File: src/rtl/spi_master_pkg.sv
// Shared types and default parameters for the SPI frame master.
//   state_t      : frame sequencer states
//   DEF_*        : default frame width and timing (432-bit LED-string frame)
//   max3()       : helper used to size the shared phase timer
package spi_master_pkg;

  typedef enum logic [2:0] {
    IDLE,
    SETUP,
    SHIFT_HI,
    SHIFT_LO,
    HOLD
  } state_t;

  localparam int DEF_FRAME_W   = 432;
  localparam int DEF_CLK_DIV   = 4;
  localparam int DEF_SETUP_CYC = 2;
  localparam int DEF_HOLD_CYC  = 2;

  function automatic int max3(input int a, input int b, input int c);
    int m;
    m = (a > b) ? a : b;
    return (m > c) ? m : c;
  endfunction

endpackage

File: src/rtl/spi_frame_master_if.sv
// Bundle of the frame-request handshake and the SPI wires.
//   start/tx_data      : frame request and payload (to the master)
//   busy/done/rx_data  : frame status and captured data (from the master)
//   sck/sdi/load       : SPI outputs driven by the master
//   sdo                : SPI data returned by the responder
// master modport: the SPI initiator. slave modport: the user of the initiator.
interface spi_frame_master_if #(
  parameter int FRAME_W = spi_master_pkg::DEF_FRAME_W
);
  logic               start;
  logic [FRAME_W-1:0] tx_data;
  logic               busy;
  logic               done;
  logic [FRAME_W-1:0] rx_data;
  logic               sck;
  logic               sdi;
  logic               sdo;
  logic               load;

  modport master (
    input  start, tx_data, sdo,
    output busy, done, rx_data, sck, sdi, load
  );

  modport slave (
    output start, tx_data, sdo,
    input  busy, done, rx_data, sck, sdi, load
  );
endinterface

File: src/rtl/spi_sck_tick.sv
// Reloadable down-counter that times every phase of a frame.
//   clk, reset  : clock and asynchronous active-high reset
//   reload      : load a new phase length this cycle
//   reload_val  : phase length N in clk cycles (N >= 1)
//   tick        : high in the last cycle of an N-cycle phase
// The counter parks at zero, so tick stays high until the next reload;
// the sequencer reloads on every state change and only looks at tick
// inside a timed state.
module spi_sck_tick #(
  parameter int W = 4
) (
  input  logic         clk,
  input  logic         reset,
  input  logic         reload,
  input  logic [W-1:0] reload_val,
  output logic         tick
);

  logic [W-1:0] cnt_q;
  logic [W-1:0] cnt_d;

  always_comb begin
    cnt_d = cnt_q;
    if (reload) begin
      // The reload cycle itself counts as the first cycle of the phase.
      cnt_d = reload_val - W'(1);
    end else if (cnt_q != '0) begin
      cnt_d = cnt_q - W'(1);
    end
  end

  always_ff @(posedge clk or posedge reset) begin
    if (reset) begin
      cnt_q <= '0;
    end else begin
      cnt_q <= cnt_d;
    end
  end

  assign tick = (cnt_q == '0);

endmodule

File: src/rtl/spi_frame_master.sv
// SPI mode-0 frame initiator. Sends one FRAME_W-bit frame MSB first under
// load, capturing sdo full-duplex on every sck rise.
//   clk, reset : clock and asynchronous active-high reset
//   bus        : spi_frame_master_if.master
//                start/tx_data in, busy/done/rx_data out,
//                sck/sdi/load out, sdo in
// All outputs come straight from flops.
module spi_frame_master
  import spi_master_pkg::*;
#(
  parameter int FRAME_W   = DEF_FRAME_W,
  parameter int CLK_DIV   = DEF_CLK_DIV,
  parameter int SETUP_CYC = DEF_SETUP_CYC,
  parameter int HOLD_CYC  = DEF_HOLD_CYC
) (
  input  logic                  clk,
  input  logic                  reset,
  spi_frame_master_if.master    bus
);

  localparam int CNT_W = $clog2(FRAME_W + 1);
  localparam int TMR_W = $clog2(max3(CLK_DIV, SETUP_CYC, HOLD_CYC) + 1);

  state_t             state_q, state_d;

  logic               tick;
  logic               reload;
  logic [TMR_W-1:0]   reload_val;

  logic               accept;
  logic               last_bit;
  logic               rise;
  logic               fall;

  logic [FRAME_W-1:0] tx_sh_q, tx_sh_d;
  logic [FRAME_W-1:0] rx_sh_q, rx_sh_d;
  logic [FRAME_W-1:0] rx_data_q, rx_data_d;
  logic [CNT_W-1:0]   bit_cnt_q, bit_cnt_d;
  logic               sck_q, sck_d;
  logic               sdi_q, sdi_d;
  logic               load_q, load_d;
  logic               busy_q, busy_d;
  logic               done_q, done_d;

  // busy_q is already low during the done cycle, so a start held high
  // launches the next frame with load low for exactly one cycle.
  assign accept   = (state_q == IDLE) && bus.start && !busy_q;
  // bit_cnt_q counts sck rises already issued in this frame.
  assign last_bit = (bit_cnt_q == CNT_W'(FRAME_W));

  spi_sck_tick #(
    .W (TMR_W)
  ) u_tick (
    .clk        (clk),
    .reset      (reset),
    .reload     (reload),
    .reload_val (reload_val),
    .tick       (tick)
  );

  // State register.
  always_ff @(posedge clk or posedge reset) begin
    if (reset) begin
      state_q <= IDLE;
    end else begin
      state_q <= state_d;
    end
  end

  // Next-state logic.
  always_comb begin
    state_d = state_q;
    unique case (state_q)
      IDLE:     if (accept) state_d = SETUP;
      SETUP:    if (tick)   state_d = SHIFT_HI;
      SHIFT_HI: if (tick)   state_d = SHIFT_LO;
      SHIFT_LO: if (tick)   state_d = last_bit ? HOLD : SHIFT_HI;
      HOLD:     if (tick)   state_d = IDLE;
      default:              state_d = IDLE;
    endcase
  end

  // Output / datapath next values. sck edges are derived from the state
  // transition so the registered sck changes on the same edge that
  // samples sdo (rise) or advances sdi (fall).
  always_comb begin
    rise       = (state_d == SHIFT_HI) && (state_q != SHIFT_HI);
    fall       = (state_q == SHIFT_HI) && (state_d == SHIFT_LO);
    reload     = (state_d != state_q);
    reload_val = TMR_W'(1);
    unique case (state_d)
      SETUP:    reload_val = TMR_W'(SETUP_CYC);
      SHIFT_HI: reload_val = TMR_W'(CLK_DIV);
      SHIFT_LO: reload_val = TMR_W'(CLK_DIV);
      HOLD:     reload_val = TMR_W'(HOLD_CYC);
      default:  reload_val = TMR_W'(1);
    endcase

    tx_sh_d   = tx_sh_q;
    rx_sh_d   = rx_sh_q;
    rx_data_d = rx_data_q;
    bit_cnt_d = bit_cnt_q;
    sck_d     = sck_q;
    sdi_d     = sdi_q;
    load_d    = load_q;
    busy_d    = busy_q;
    done_d    = 1'b0;

    if (accept) begin
      // MSB goes straight to sdi; the shifter holds the remaining bits.
      sdi_d     = bus.tx_data[FRAME_W-1];
      tx_sh_d   = {bus.tx_data[FRAME_W-2:0], 1'b0};
      bit_cnt_d = '0;
      load_d    = 1'b1;
      busy_d    = 1'b1;
    end

    if (rise) begin
      sck_d     = 1'b1;
      rx_sh_d   = {rx_sh_q[FRAME_W-2:0], bus.sdo};
      bit_cnt_d = bit_cnt_q + CNT_W'(1);
    end

    if (fall) begin
      sck_d   = 1'b0;
      sdi_d   = tx_sh_q[FRAME_W-1];
      tx_sh_d = {tx_sh_q[FRAME_W-2:0], 1'b0};
    end

    if ((state_q == SHIFT_LO) && (state_d == HOLD)) begin
      sdi_d = 1'b0;
    end

    if ((state_q == HOLD) && (state_d == IDLE)) begin
      load_d    = 1'b0;
      busy_d    = 1'b0;
      done_d    = 1'b1;
      rx_data_d = rx_sh_q;
    end
  end

  always_ff @(posedge clk or posedge reset) begin
    if (reset) begin
      tx_sh_q   <= '0;
      rx_sh_q   <= '0;
      rx_data_q <= '0;
      bit_cnt_q <= '0;
      sck_q     <= 1'b0;
      sdi_q     <= 1'b0;
      load_q    <= 1'b0;
      busy_q    <= 1'b0;
      done_q    <= 1'b0;
    end else begin
      tx_sh_q   <= tx_sh_d;
      rx_sh_q   <= rx_sh_d;
      rx_data_q <= rx_data_d;
      bit_cnt_q <= bit_cnt_d;
      sck_q     <= sck_d;
      sdi_q     <= sdi_d;
      load_q    <= load_d;
      busy_q    <= busy_d;
      done_q    <= done_d;
    end
  end

  assign bus.sck     = sck_q;
  assign bus.sdi     = sdi_q;
  assign bus.load    = load_q;
  assign bus.busy    = busy_q;
  assign bus.done    = done_q;
  assign bus.rx_data = rx_data_q;

endmodule

File: src/flat_wrapper.sv
// flat-port wrapper written by rule: the top's interface ports become plain ports
module spi_frame_master_flat import spi_master_pkg::*;
#(
  parameter int FRAME_W   = DEF_FRAME_W,
  parameter int CLK_DIV   = DEF_CLK_DIV,
  parameter int SETUP_CYC = DEF_SETUP_CYC,
  parameter int HOLD_CYC  = DEF_HOLD_CYC
)
  (clk, reset, bus_start, bus_tx_data, bus_sdo, bus_busy, bus_done, bus_rx_data, bus_sck, bus_sdi, bus_load);
  spi_frame_master_if #(.FRAME_W(FRAME_W)) bus_i ();
  input  logic clk;
  input  logic reset;
  input wire logic [$bits(bus_i.start)-1:0] bus_start;
  input wire logic [$bits(bus_i.tx_data)-1:0] bus_tx_data;
  input wire logic [$bits(bus_i.sdo)-1:0] bus_sdo;
  output wire logic [$bits(bus_i.busy)-1:0] bus_busy;
  output wire logic [$bits(bus_i.done)-1:0] bus_done;
  output wire logic [$bits(bus_i.rx_data)-1:0] bus_rx_data;
  output wire logic [$bits(bus_i.sck)-1:0] bus_sck;
  output wire logic [$bits(bus_i.sdi)-1:0] bus_sdi;
  output wire logic [$bits(bus_i.load)-1:0] bus_load;
  assign bus_i.start = bus_start;
  assign bus_i.tx_data = bus_tx_data;
  assign bus_i.sdo = bus_sdo;
  assign bus_busy = bus_i.busy;
  assign bus_done = bus_i.done;
  assign bus_rx_data = bus_i.rx_data;
  assign bus_sck = bus_i.sck;
  assign bus_sdi = bus_i.sdi;
  assign bus_load = bus_i.load;
  spi_frame_master #(.FRAME_W(FRAME_W), .CLK_DIV(CLK_DIV), .SETUP_CYC(SETUP_CYC), .HOLD_CYC(HOLD_CYC)) u_core (.clk(clk), .reset(reset), .bus(bus_i));
endmodule
File: config.mk
export PLATFORM = asap7
export DESIGN_NAME = spi_frame_master_flat
export DESIGN_NICKNAME = d
export VERILOG_FILES = /design/src/rtl/spi_master_pkg.sv /design/src/rtl/spi_frame_master_if.sv /design/src/rtl/spi_sck_tick.sv /design/src/rtl/spi_frame_master.sv /design/src/flat_wrapper.sv
export SDC_FILE = /design/constraint.sdc
export NUM_CORES = 2
export LEC_CHECK = 0
export BUFFER_PORTS_ARGS = -buffer_cell BUFx2_ASAP7_75t_R
export CORE_ASPECT_RATIO = 0.75
export CORE_MARGIN = 1
export CORE_UTILIZATION = 55
export CORNER = BC
export DETAILED_ROUTE_END_ITERATION = 10
export PLACE_DENSITY = 0.78
export SYNTH_ARGS = -nofsm -noshare
export SYNTH_HDL_FRONTEND = slang
export SYNTH_HIERARCHICAL = 1
export SYNTH_MINIMUM_KEEP_SIZE = 0
export SYNTH_SLANG_ARGS = --single-unit
File: constraint.sdc
# times in ps, capacitances in fF
create_clock -name clk -period 3510 [get_ports clk]
set_clock_uncertainty 15 [all_clocks]
set_input_delay 175.5 -clock clk [delete_from_list [all_inputs] [get_ports clk]]
set_output_delay 175.5 -clock clk [all_outputs]
set_load 2 [all_outputs]
File: asap7_excerpts/config.mk
# Excerpt of asap7/config.mk
# The design's config.mk overrides what is set with ?=.
export DONT_USE_CELLS          = *x1p*_ASAP7* *xp*_ASAP7*
export DONT_USE_CELLS          += SDF* ICG*
export IO_PLACER_H             ?= M4
export IO_PLACER_V             ?= M5
export PLACE_DENSITY ?= 0.60
export MIN_ROUTING_LAYER       ?= M2
export MIN_CLK_ROUTING_LAYER   ?= M4
export MAX_ROUTING_LAYER       ?= M7
File: asap7_excerpts/tech.lef
# Excerpt of asap7/lef/asap7_tech_1x_201209.lef
LAYER M2
  TYPE ROUTING ;
  DIRECTION HORIZONTAL ;
  WIDTH 0.018 ;
  PITCH 0.045 0.036 ;
END M2
LAYER M3
  TYPE ROUTING ;
  DIRECTION VERTICAL ;
  PITCH 0.036 ;
  WIDTH 0.018 ;
END M3
LAYER M4
  TYPE ROUTING ;
  DIRECTION HORIZONTAL ;
  PITCH 0.048 ;
  WIDTH 0.024 ;
END M4
LAYER M5
  TYPE ROUTING ;
  DIRECTION VERTICAL ;
  PITCH 0.048 ;
  WIDTH 0.024 ;
END M5
LAYER M6
  TYPE ROUTING ;
  DIRECTION HORIZONTAL ;
  PITCH 0.064 ;
  WIDTH 0.032 ;
END M6
LAYER M7
  TYPE ROUTING ;
  DIRECTION VERTICAL ;
  PITCH 0.064 ;
  WIDTH 0.032 ;
  TYPE ROUTING ;
  DIRECTION VERTICAL ;
END M7
# Excerpt of asap7/lef/asap7sc7p5t_28_R_1x_220121a.lef
SITE asap7sc7p5t
  CLASS CORE ;
  SIZE 0.054 BY 0.270 ;
END asap7sc7p5t
File: asap7_excerpts/setRC.tcl
# Excerpt of asap7/setRC.tcl
# kohm/um and fF/um, for estimates until the routed wires are extracted.
set_layer_rc -layer M2 -resistance 4.62311E-02 -capacitance 1.84542E-01
set_layer_rc -layer M3 -resistance 3.63251E-02 -capacitance 1.53955E-01
set_layer_rc -layer M4 -resistance 2.03083E-02 -capacitance 1.89434E-01
set_layer_rc -layer M5 -resistance 1.93005E-02 -capacitance 1.71593E-01
set_layer_rc -layer M6 -resistance 1.18619E-02 -capacitance 1.76146E-01
set_layer_rc -layer M7 -resistance 1.25311E-02 -capacitance 1.47030E-01
set_wire_rc -signal -resistance 3.23151E-02 -capacitance 1.73323E-01
set_wire_rc -clock -resistance 5.13971E-02 -capacitance 1.44549E-01
File: asap7_excerpts/cells.lib
/* An excerpt, not the whole library; the values are those that the flow read. It holds, for a
   selection of cell families, the type with the most total area after synthesis. Some cells of the
   worst setup path after synthesis are included. Delay tables are given for some arcs of that path,
   cut to the rows and columns near its slews and loads. Where several tables fit an arc's edges,
   the slowest sets its delay; tables that set no delay on this path are left out. The other tables
   are samples, cut to their first index points. All files have the units and conditions of the
   first. Everything else is left out. */
/* asap7/lib/NLDM/asap7sc7p5t_AO_RVT_FF_nldm_211120.lib.gz */
library (asap7sc7p5t_AO_RVT_FF_nldm_211120) {
  delay_model : table_lookup;
  capacitive_load_unit (1,ff);
  leakage_power_unit : "1pW";
  time_unit : "1ps";
  voltage_unit : "1V";
  nom_temperature : 0;
  nom_voltage : 0.77;
  operating_conditions (PVT_0P77V_0C) {
    process : 1;
    temperature : 0;
    voltage : 0.77;
  }
  lu_table_template (delay_template_7x7_x1) {
    variable_1 : input_net_transition;
    variable_2 : total_output_net_capacitance;
  }
  power_lut_template (power_template_7x7_x1) {
    variable_1 : input_transition_time;
    variable_2 : total_output_net_capacitance;
  }
  cell (AO21x1_ASAP7_75t_R) {
    area : 0.08748;
    pin (Y) {
      direction : output;
      function : "(A1 * A2) + (B)";
      timing () {
        related_pin : "B";
        timing_sense : positive_unate;
        timing_type : combinational;
        when : "(!A1 * A2)";
        cell_rise (delay_template_7x7_x1) {
          index_1 ("10, 20");
          index_2 ("2.88, 5.76, 11.52");
          values ( \
            "17.8686, 25.4949, 40.6422", \
            "20.0729, 27.7224, 42.8609" \
          );
        }
      }
    }
    pin (A1) {
      direction : input;
      capacitance : 0.620008;
    }
    pin (A2) {
      direction : input;
      capacitance : 0.634173;
    }
    pin (B) {
      direction : input;
      capacitance : 0.634463;
    }
  }
  cell (AOI21x1_ASAP7_75t_R) {
    area : 0.11664;
    leakage_power () {
      value : 80.7926;
    }
    pin (Y) {
      direction : output;
      function : "(!A1 * !B) + (!A2 * !B)";
      timing () {
        related_pin : "B";
        timing_sense : negative_unate;
        timing_type : combinational;
        when : "(A1 * !A2)";
        cell_rise (delay_template_7x7_x1) {
          index_1 ("10, 20");
          index_2 ("0.36, 0.72");
          values ( \
            "8.05003, 9.04459", \
            "10.1169, 11.4443" \
          );
        }
      }
      internal_power () {
        related_pin : "B";
        when : "(!A1 * !A2)";
        rise_power (power_template_7x7_x1) {
          index_1 ("5, 10, 20");
          index_2 ("0.36, 0.72, 1.44");
          values ( \
            "0.3248, 0.329582, 0.334552", \
            "0.319334, 0.321987, 0.326667", \
            "0.323579, 0.324528, 0.326231" \
          );
        }
      }
    }
    pin (A1) {
      direction : input;
      capacitance : 1.23979;
    }
    pin (A2) {
      direction : input;
      capacitance : 1.08977;
    }
    pin (B) {
      direction : input;
      capacitance : 1.24162;
    }
  }
}
/* asap7/lib/NLDM/asap7sc7p5t_INVBUF_RVT_FF_nldm_220122.lib.gz */
library (asap7sc7p5t_INVBUF_RVT_FF_nldm_211120) {
  lu_table_template (delay_template_7x7_x1) {
    variable_1 : input_net_transition;
    variable_2 : total_output_net_capacitance;
  }
  cell (BUFx2_ASAP7_75t_R) {
    area : 0.0729;
    pin (Y) {
      direction : output;
      function : "A";
      timing () {
        related_pin : "A";
        timing_sense : positive_unate;
        timing_type : combinational;
        cell_rise (delay_template_7x7_x1) {
          index_1 ("5, 10, 20");
          index_2 ("2.88, 5.76, 11.52");
          values ( \
            "15.1458, 19.2469, 27.0069", \
            "16.6819, 20.7855, 28.5441", \
            "19.4002, 23.4934, 31.2509" \
          );
        }
      }
    }
    pin (A) {
      direction : input;
      capacitance : 0.577042;
    }
  }
  cell (INVx5_ASAP7_75t_R) {
    area : 0.10206;
    pin (Y) {
      direction : output;
      function : "!A";
      timing () {
        related_pin : "A";
        timing_sense : negative_unate;
        timing_type : combinational;
        cell_fall (delay_template_7x7_x1) {
          index_1 ("20, 40");
          index_2 ("2.88, 5.76");
          values ( \
            "6.59726, 9.01964", \
            "8.20061, 11.4463" \
          );
        }
      }
    }
    pin (A) {
      direction : input;
      capacitance : 3.22842;
    }
  }
}
/* asap7/lib/NLDM/asap7sc7p5t_OA_RVT_FF_nldm_211120.lib.gz */
library (asap7sc7p5t_OA_RVT_FF_nldm_211120) {
  lu_table_template (delay_template_7x7_x1) {
    variable_1 : input_net_transition;
    variable_2 : total_output_net_capacitance;
  }
  cell (OA211x2_ASAP7_75t_R) {
    area : 0.11664;
    leakage_power () {
      value : 109.87;
    }
    pin (Y) {
      direction : output;
      function : "(A1 * B * C) + (A2 * B * C)";
    }
    pin (A1) {
      direction : input;
      capacitance : 0.541166;
    }
    pin (A2) {
      direction : input;
      capacitance : 0.570419;
    }
    pin (B) {
      direction : input;
      capacitance : 0.437017;
    }
    pin (C) {
      direction : input;
      capacitance : 0.447261;
    }
  }
  cell (OA31x2_ASAP7_75t_R) {
    area : 0.2187;
    pin (Y) {
      direction : output;
      function : "(A1 * B1) + (A2 * B1) + (A3 * B1)";
      timing () {
        related_pin : "A1";
        timing_sense : positive_unate;
        timing_type : combinational;
        cell_rise (delay_template_7x7_x1) {
          index_1 ("20, 40");
          index_2 ("1.44, 2.88");
          values ( \
            "25.3348, 28.122", \
            "30.8592, 33.5804" \
          );
        }
      }
    }
    pin (A1) {
      direction : input;
      capacitance : 0.976859;
    }
    pin (A2) {
      direction : input;
      capacitance : 0.981166;
    }
    pin (A3) {
      direction : input;
      capacitance : 1.15869;
    }
    pin (B1) {
      direction : input;
      capacitance : 0.556164;
    }
  }
}
/* asap7/lib/NLDM/asap7sc7p5t_SIMPLE_RVT_FF_nldm_211120.lib.gz */
library (asap7sc7p5t_SIMPLE_RVT_FF_nldm_250407) {
  lu_table_template (delay_template_7x7) {
    variable_1 : input_net_transition;
    variable_2 : total_output_net_capacitance;
  }
  cell (AND2x2_ASAP7_75t_R) {
    area : 0.08748;
    cell_leakage_power : 91.3895;
    leakage_power () {
      value : 91.3895;
    }
    pin (Y) {
      direction : output;
      function : "(A * B)";
    }
    pin (A) {
      direction : input;
      capacitance : 0.565527;
    }
    pin (B) {
      direction : input;
      capacitance : 0.577011;
    }
  }
  cell (AND5x2_ASAP7_75t_R) {
    area : 0.2916;
    pin (Y) {
      direction : output;
      function : "(A * B * C * D * E)";
      timing () {
        related_pin : "E";
        timing_sense : positive_unate;
        timing_type : combinational;
        cell_rise (delay_template_7x7) {
          index_1 ("5, 10");
          index_2 ("5.76, 11.52");
          values ( \
            "35.9003, 44.987", \
            "36.7176, 45.8078" \
          );
        }
      }
    }
    pin (A) {
      direction : input;
      capacitance : 1.08663;
    }
    pin (B) {
      direction : input;
      capacitance : 1.0386;
    }
    pin (C) {
      direction : input;
      capacitance : 1.07039;
    }
    pin (D) {
      direction : input;
      capacitance : 1.03709;
    }
    pin (E) {
      direction : input;
      capacitance : 1.02537;
    }
  }
  cell (NAND2x1_ASAP7_75t_R) {
    area : 0.08748;
    cell_leakage_power : 73.0228;
    leakage_power () {
      value : 73.0228;
    }
    pin (Y) {
      direction : output;
      function : "(!A) + (!B)";
    }
    pin (A) {
      direction : input;
      capacitance : 1.07898;
    }
    pin (B) {
      direction : input;
      capacitance : 1.08055;
    }
  }
}
/* asap7/lib/NLDM/asap7sc7p5t_SEQ_RVT_FF_nldm_220123.lib */
library (asap7sc7p5t_SEQ_RVT_FF_nldm_220123) {
  power_lut_template (passive_power_template_7x1) {
    variable_1 : input_transition_time;
  }
  cell (DFFASRHQNx1_ASAP7_75t_R) {
    area : 0.37908;
    leakage_power () {
      value : 190.671;
    }
    pin (QN) {
      direction : output;
      function : "IQN";
    }
    pin (CLK) {
      direction : input;
      capacitance : 0.503152;
      internal_power () {
        when : "(!D * !RESETN * !SETN * !QN)";
        rise_power (passive_power_template_7x1) {
          index_1 ("5, 10");
          values ( \
            "0.3345, 0.32966" \
          );
        }
      }
    }
    pin (D) {
      direction : input;
      capacitance : 0.623429;
    }
    pin (RESETN) {
      direction : input;
      capacitance : 0.802909;
    }
    pin (SETN) {
      direction : input;
      capacitance : 1.16446;
    }
    ff (IQN,IQNN) {
      clear : "!SETN";
      clocked_on : "CLK";
      next_state : "!D";
      preset : "!RESETN";
    }
  }
}
* Word level (Yosys, flattened, before mapping)
Cells that the tools add are included.
Cells by class: equal/unequal tests 11, add/subtract/negate cells 3, mux-type cells 22, reductions and logical operators 19
Operator list (count):
- $mux W432 | 2
- $mux W3 | 8
- $mux W9 | 2
- $pmux W3 S5 | 1
- $eq A3 B2 Y1 const B | 4
- $reduce_bool A2 Y1 | 5
- $add A9 B1 Y9 const B | 1
- $eq A9 B9 Y1 const B | 1
- $logic_not A3 Y1 | 3
- $mux W1 | 8
- $eq A3 B1 Y1 const B | 2
- $eq A3 B3 Y1 const B | 2
- $logic_and A1 B1 Y1 | 6
- $pmux W3 S2 | 1
- $reduce_bool A3 Y1 | 2
- $sub A3 B1 Y3 const B | 2
- $reduce_or A2 Y1 | 2
- $ne A3 B2 Y1 const B | 1
- $ne A3 B3 Y1 | 1
- $logic_not A1 Y1 | 1
Word-level totals: word-level logic and storage cells 65, input bits 436, output and inout port bits 437, bits in registers 1315

* Longest topological paths before layout
word-level depth 10, mapped depth 11, depth with buffers taken out 9

* By module
The synthesis kept the hierarchy.
Modules (own cells, without submodules):
- spi_frame_master | instances 1, area an instance 862.480 um^2, cells an instance 5238, seq. area each 496.974 um^2
- spi_sck_tick | instances 1, area an instance 2.697 um^2, cells an instance 18, seq. area each 1.137 um^2

* Worst setup path after synthesis
OpenSTA, ideal clock, no wires.
path type in2reg, start in bus_start, end reg u_core.u_tick.cnt_q[1], path buffers 2, arrival 349.4 ps, setup time 15.2 ps, slack 3130.5 ps, cell stages on the path 8, data required time 3479.8 ps, cell sequence AND5x2 OA31x2 BUFx2 BUFx2 AO21x1 INVx5 OA211x2 AOI21x1
On the way: elaborated cells on any way between the ends 15, classes of those cells 1 x add/sub; 5 x eq/ne; 4 x mux; 5 x reduce/logical
RTL lines:
- start: declaration | line flat_wrapper.sv:13 | input wire logic [$bits(bus_i.start)-1:0] bus_start;
- $logic_and A1 B1 Y1 * (2 in a row) | line spi_frame_master.sv:47 | assign accept = (state_q == IDLE) && bus.start && !busy_q;
- $mux W3 * | line spi_frame_master.sv:74 | IDLE: if (accept) state_d = SETUP;
- $pmux W3 S5 * | line spi_frame_master.sv:73 | unique case (state_q)
- $ne A3 B3 Y1 * | line spi_frame_master.sv:89 | reload = (state_d != state_q);
- via u_core.reload | line spi_frame_master.sv:27 | logic reload;
- $mux W3 or $reduce_bool A2 Y1 (tied branches)
- end signal: assignment | line spi_sck_tick.sv:36 | cnt_q <= cnt_d;
- end: declaration | line spi_sck_tick.sv:19 | logic [W-1:0] cnt_q;
Mark *: on every way through the listed nets, which the timed path passes. The rest lies on a longest branch. A chain may end at the register's enable or synchronous reset.

* Worst setup path in the final report
start reg u_core.u_tick.cnt_q[2], end reg u_core.rx_data_q[147], in the netlist u_core/bus.rx_data[147]
On the way: word-level cells in the longest chain between the ends 5, elaborated cells on any way between the ends 8, classes of those cells 5 x mux; 3 x reduce/logical
RTL lines:
- $logic_not A3 Y1 * | line spi_sck_tick.sv:40 | assign tick = (cnt_q == '0);
- via u_core.tick | line spi_frame_master.sv:26 | logic tick;
- $mux W3 (on tied branches)
- $pmux W3 S5 * | line spi_frame_master.sv:73
- $logic_not A3 Y1 * | line spi_frame_master.sv:134 | if ((state_q == HOLD) && (state_d == IDLE)) begin
- $logic_and A1 B1 Y1 * | line spi_frame_master.sv:134
- end signal: assignment | line spi_frame_master.sv:156 | rx_data_q <= rx_data_d;
- end: declaration | line spi_frame_master.sv:37 | logic [FRAME_W-1:0] rx_data_q, rx_data_d;
Marks and branches as above.

* The excerpt's cells in the synthesized netlist
Instances and area:
- DFFASRHQNx1 | count 1314, total area 498.111 um^2
- AOI21x1 | count 864, total area 100.777 um^2
- NAND2x1 | count 871, total area 76.195 um^2
- OA211x2 | count 433, total area 50.505 um^2
- AND2x2 | count 434, total area 37.966 um^2
- BUFx2 | count 361, total area 26.317 um^2
- AO21x1 | count 10, total area 0.875 um^2
- AND5x2 | count 1, total area 0.292 um^2
- OA31x2 | count 1, total area 0.219 um^2
- INVx5 | count 1, total area 0.102 um^2
- other types (22) | count 966, total area 73.819 um^2
- total | count 5256, total area 865.177 um^2

* Slew, load and delay along the worst setup path after synthesis
OpenSTA, ideal clock, no wires.
Launch: path type in2reg, arrival at the input port 175.5 ps
Arc by arc:
- AND5x2 | timing arc E -> Y, transitions rise -> rise, input slew 0.0 ps, load capacitance 4.40 fF, arc delay 32.9 ps, output arrival 208.4 ps
- OA31x2 | timing arc A1 -> Y, transitions rise -> rise, input slew 21.2 ps, load capacitance 1.15 fF, arc delay 25.1 ps, output arrival 233.6 ps
- BUFx2 | timing arc A -> Y, transitions rise -> rise, input slew 9.0 ps, load capacitance 5.77 fF, arc delay 20.5 ps, output arrival 254.0 ps
- BUFx2 | timing arc A -> Y, transitions rise -> rise, input slew 20.0 ps, load capacitance 4.90 fF, arc delay 22.3 ps, output arrival 276.3 ps
- AO21x1 | timing arc B -> Y, transitions rise -> rise, input slew 17.7 ps, load capacitance 6.02 fF, arc delay 27.9 ps, output arrival 304.2 ps
- INVx5 | timing arc A -> Y, transitions rise -> fall, input slew 38.2 ps, load capacitance 2.72 fF, arc delay 7.9 ps, output arrival 312.1 ps
- OA211x2 | timing arc C -> Y, transitions fall -> fall, input slew 10.2 ps, load capacitance 1.24 fF, arc delay 28.3 ps, output arrival 340.4 ps
- AOI21x1 | timing arc B -> Y, transitions fall -> rise, input slew 10.8 ps, load capacitance 0.62 fF, arc delay 9.0 ps, output arrival 349.4 ps
At the end point: arrival 349.4 ps, data required time 3479.8 ps, slack 3130.5 ps

==> out/summary.md <==
The total overflow left after global routing is 0. Buffers placed on the I/O ports in this run total 872. In this run the power density over the cells is 1510 nW/um2. The multi-input combinational cells in the finished layout cover a total of 316 um2. The run gives 5,256 as the number of standard cells after synthesis.

Dividing the detail-routed wire length by the instance count gives 2.46 um. Synthesis inferred 1,314 register bits. The number of vias in the routed layout was 55,900.

The share of cells above drive strength 1 was 0.326. For this block, the routed nets add up to 18,500 um of wire. Across the run, the number of max-cap violations was 0. In this run, the number of DRC markers left after iteration 0 of detailed routing was 1,912. CTS saw 1,314 sinks. Data arrives at the worst endpoint at 788 ps. Registers take 498 um2. 0 antenna diodes ended up in the layout.

The share of synthesized cell area in and, or, nand and nor gates was 0.136. The final reports fail on slew limit. The count of nets left with antenna violations once routing finished came out at 0. The startpoint identified for the worst register-to-register timing path is u_core/u_tick/cnt_q[2]$_DFFE_PP0P_. The tools report the sort of element at the end of the critical path as a flop. The total area inside the core boundary comes to 1560 um2. For the leakage power, the log shows 570 nW.

The run finished, with violations left. Before antenna repair, the detailed router went through 4 iterations. The post-synthesis share of cell area spent on full adders, half adders and majority gates works out to 0. Sequential element share of the synthesized area: 0.576. Entering global routing, the biggest net connects 158 pins. After synthesis, the largest family of logic cells by area is compound AO/OA/AOI/OAI gates.

Total negative slack for setup checks: 0 ps. For this design the top-level I/O count stands at 873. Measured along the y axis, the die boundary spans 36.3 um.

The share of the clock period used by the worst path after layout works out to 0.212. The logs give 324 for the final max-slew violation count and 0 for the number of instances resized during post-cts repair. The first element of the critical path was u_core/u_tick/cnt_q[2]$_DFFE_PP0P_. Leaving out fill and tap cells, the most frequent cells in the layout are DFFASRHQNx1, TIEHIx1, BUFx2. For this run, the top clock speed supported by timing is 1340 MHz. For this run, the number of Yosys warnings is 34. The count of unresolved DRC violations after routing was 0. The H-tree generated during clock tree synthesis spans 2 levels. VDD sags by at most 1.33 mV. By startpoint and endpoint, the worst setup path is classified as reg -> reg. The number of failing hold endpoints at the final stage was 0; the total number of nets in the final design was 7,607.

TritonCTS built the clock tree. From synthesis to final layout, the design area changed by 16.3%. Routability-driven placement finished with a final weighted congestion of 0.584. The fraction of synthesized cell area in xor and xnor cells was 0.000388. The area of the mapped netlist was 865 um2; the floorplan die width was 47.8 um. The number of setup violations in the final report came out at 0. The post-synthesis compound-gate area fraction works out to 0.229.

STA classifies the critical path startpoint as a flop. The clock-pin slew reported for the worst setup and hold paths after clock tree synthesis works out to 18 ps. The floorplan has 126 rows. The HPWL after detailed placement is 13,000 um. The share of the core filled with cells was 0.646; the post-CTS repair timing setup buffer count was 0. The class of the tightest hold or removal check was reg -> reg. The overall global routing resource usage was 0.125; the clock period minus final worst setup slack was 744 ps.

Clock latency on the worst-skew pair, taken at its later pin, is 84 ps. The logs give 32 for the distinct cell type count of the synthesized netlist and 0.556 for the initial core utilization. The tools report the root buffer cell as BUFx16f. The run gives 50,100 as the number of global-route vias before repair. The clock passes through at most 3 buffers. The worst hold path startpoint is u_core/tx_sh_q[65]$_DFFE_PP0P_. Buffers inserted during clock tree synthesis total 60.

The largest fanout on the critical path is 125, and the via density per instance is 7.42. The filler cells instantiated in the layout total 7,646. Dividing the synthesized area by the synthesized cell count gives 0.165 um2. Buffers inserted to repair hold after CTS numbered 0.

Setup repair after global routing left no endpoint under its margin. STA puts the critical path data required time at 3554 ps. The actual transition at the worst max-transition pin came out at 422 ps. Total power of the final layout: 1.52 mW. The logs give 28,100 um for the global-route wire length before repair and 1740 um2 for the die area.

Relative slew slack: -0.319.
[sequential cells by signal, indices dropped and copies added, names as in the netlist]
name	count
u_core/bus.rx_data	432
u_core/rx_sh_q	432
u_core/tx_sh_q	431
u_core/bit_cnt_q	9
u_core/state_q	3
u_core/u_tick/cnt_q	3
u_core/bus.busy	1
u_core/bus.done	1
u_core/bus.sck	1
u_core/bus.sdi	1
[stage by stage]
stage	cell area, um2	instances	hold WS, ps	setup WS [ps]
finish	1010	7535	23.3	2766
detailed placement	971	7421	23.5	2868
CTS	1000	7531	23.7	2947
global route	1010	7535	24.1	2872
floorplan	923	6568	22.2	778
global placement	971	7421	23.0	2866
[critical path: stages, from the launching register on]
cell,delay [ps]
DFFASRHQNx1,49
AND3x1,29
INVx1,15
OR3x1,19
INVx3,39
BUFx6f,46
BUFx6f,62
BUFx6f,73
NAND2x1,40
OA21x2,21
[layer usage]
layer,vias to the layer above,GRT usage,routed length [um]
M5,4,0.0386,1060
M6,0,0.0000356,2
M4,760,0.0371,2030
M2,31500,0.288,6170
M3,3891,0.253,9260
M1,19700,-,-
M7,-,0,0
[Yosys cell counts, drive strengths merged]
master	instances	area [um2]
AND2	434	38.0
AND3	9	0.787
AND4	4	0.408
AND5	2	0.408
AO21	10	0.875
AO22	1	0.131
AO221	6	0.875
AO32	1	0.117
AOI21	864	101
BUF	387	30.6
DFFASRHQN	1314	498
INV	456	20.0
NAND2	871	76.2
NOR2	9	0.787
NOR3	2	0.321
OA21	433	44.2
OA211	433	50.5
OA31	1	0.219
OAI21	3	0.350
OAI22	1	0.146
OR2	4	0.350
OR3	7	0.612
TIEHI	2	0.0875
XNOR2	1	0.175
XOR2	1	0.160
[logic make-up after synthesis]
family / Yosys count
AND/OR/NAND/NOR: 1342
buffers and inverters: 843
other: 2
AO/OA/AOI/OAI: 1753
XOR/XNOR: 2
flip-flops: 1314
[final timing paths]
check / end / slack, ps / cells after the start
setup / recovery: u_core/bus.rx_data[147]$_DFFE_PP0P_ / 2766 / 9
hold / removal: u_core/tx_sh_q[65]$_DFFE_PP0P_ / 23 / 1
setup reg to reg: u_core/bus.rx_data[147]$_DFFE_PP0P_ / 2766 / 9
hold reg to reg: u_core/tx_sh_q[65]$_DFFE_PP0P_ / 23 / 1
max in group asynchronous: u_core/rx_sh_q[98]$_DFFE_PP0P_ / 2880 / 7
min in group asynchronous: u_core/u_tick/cnt_q[2]$_DFFE_PP0P_ / 91 / 2
[power breakdown]
part / internal, mW / switching, mW
logic: 0.135 / 0.316
registers: 0.549 / 0.0512
clock network: 0.271 / 0.197
total: 0.955 / 0.564
[final cells by class]
type | instances | share of cell area
repair buffers | 928 | 0.0706
tie cells | 1314 | 0.0571
flip-flops and latches | 1314 | 0.495
clock buffers | 91 | 0.0312
inverters | 456 | 0.0200
multi-input cells | 3097 | 0.315
well taps | 316 | 0.00916
clock inverters | 19 | 0.00203
Note: power is estimated with default switching activity, not from simulation.
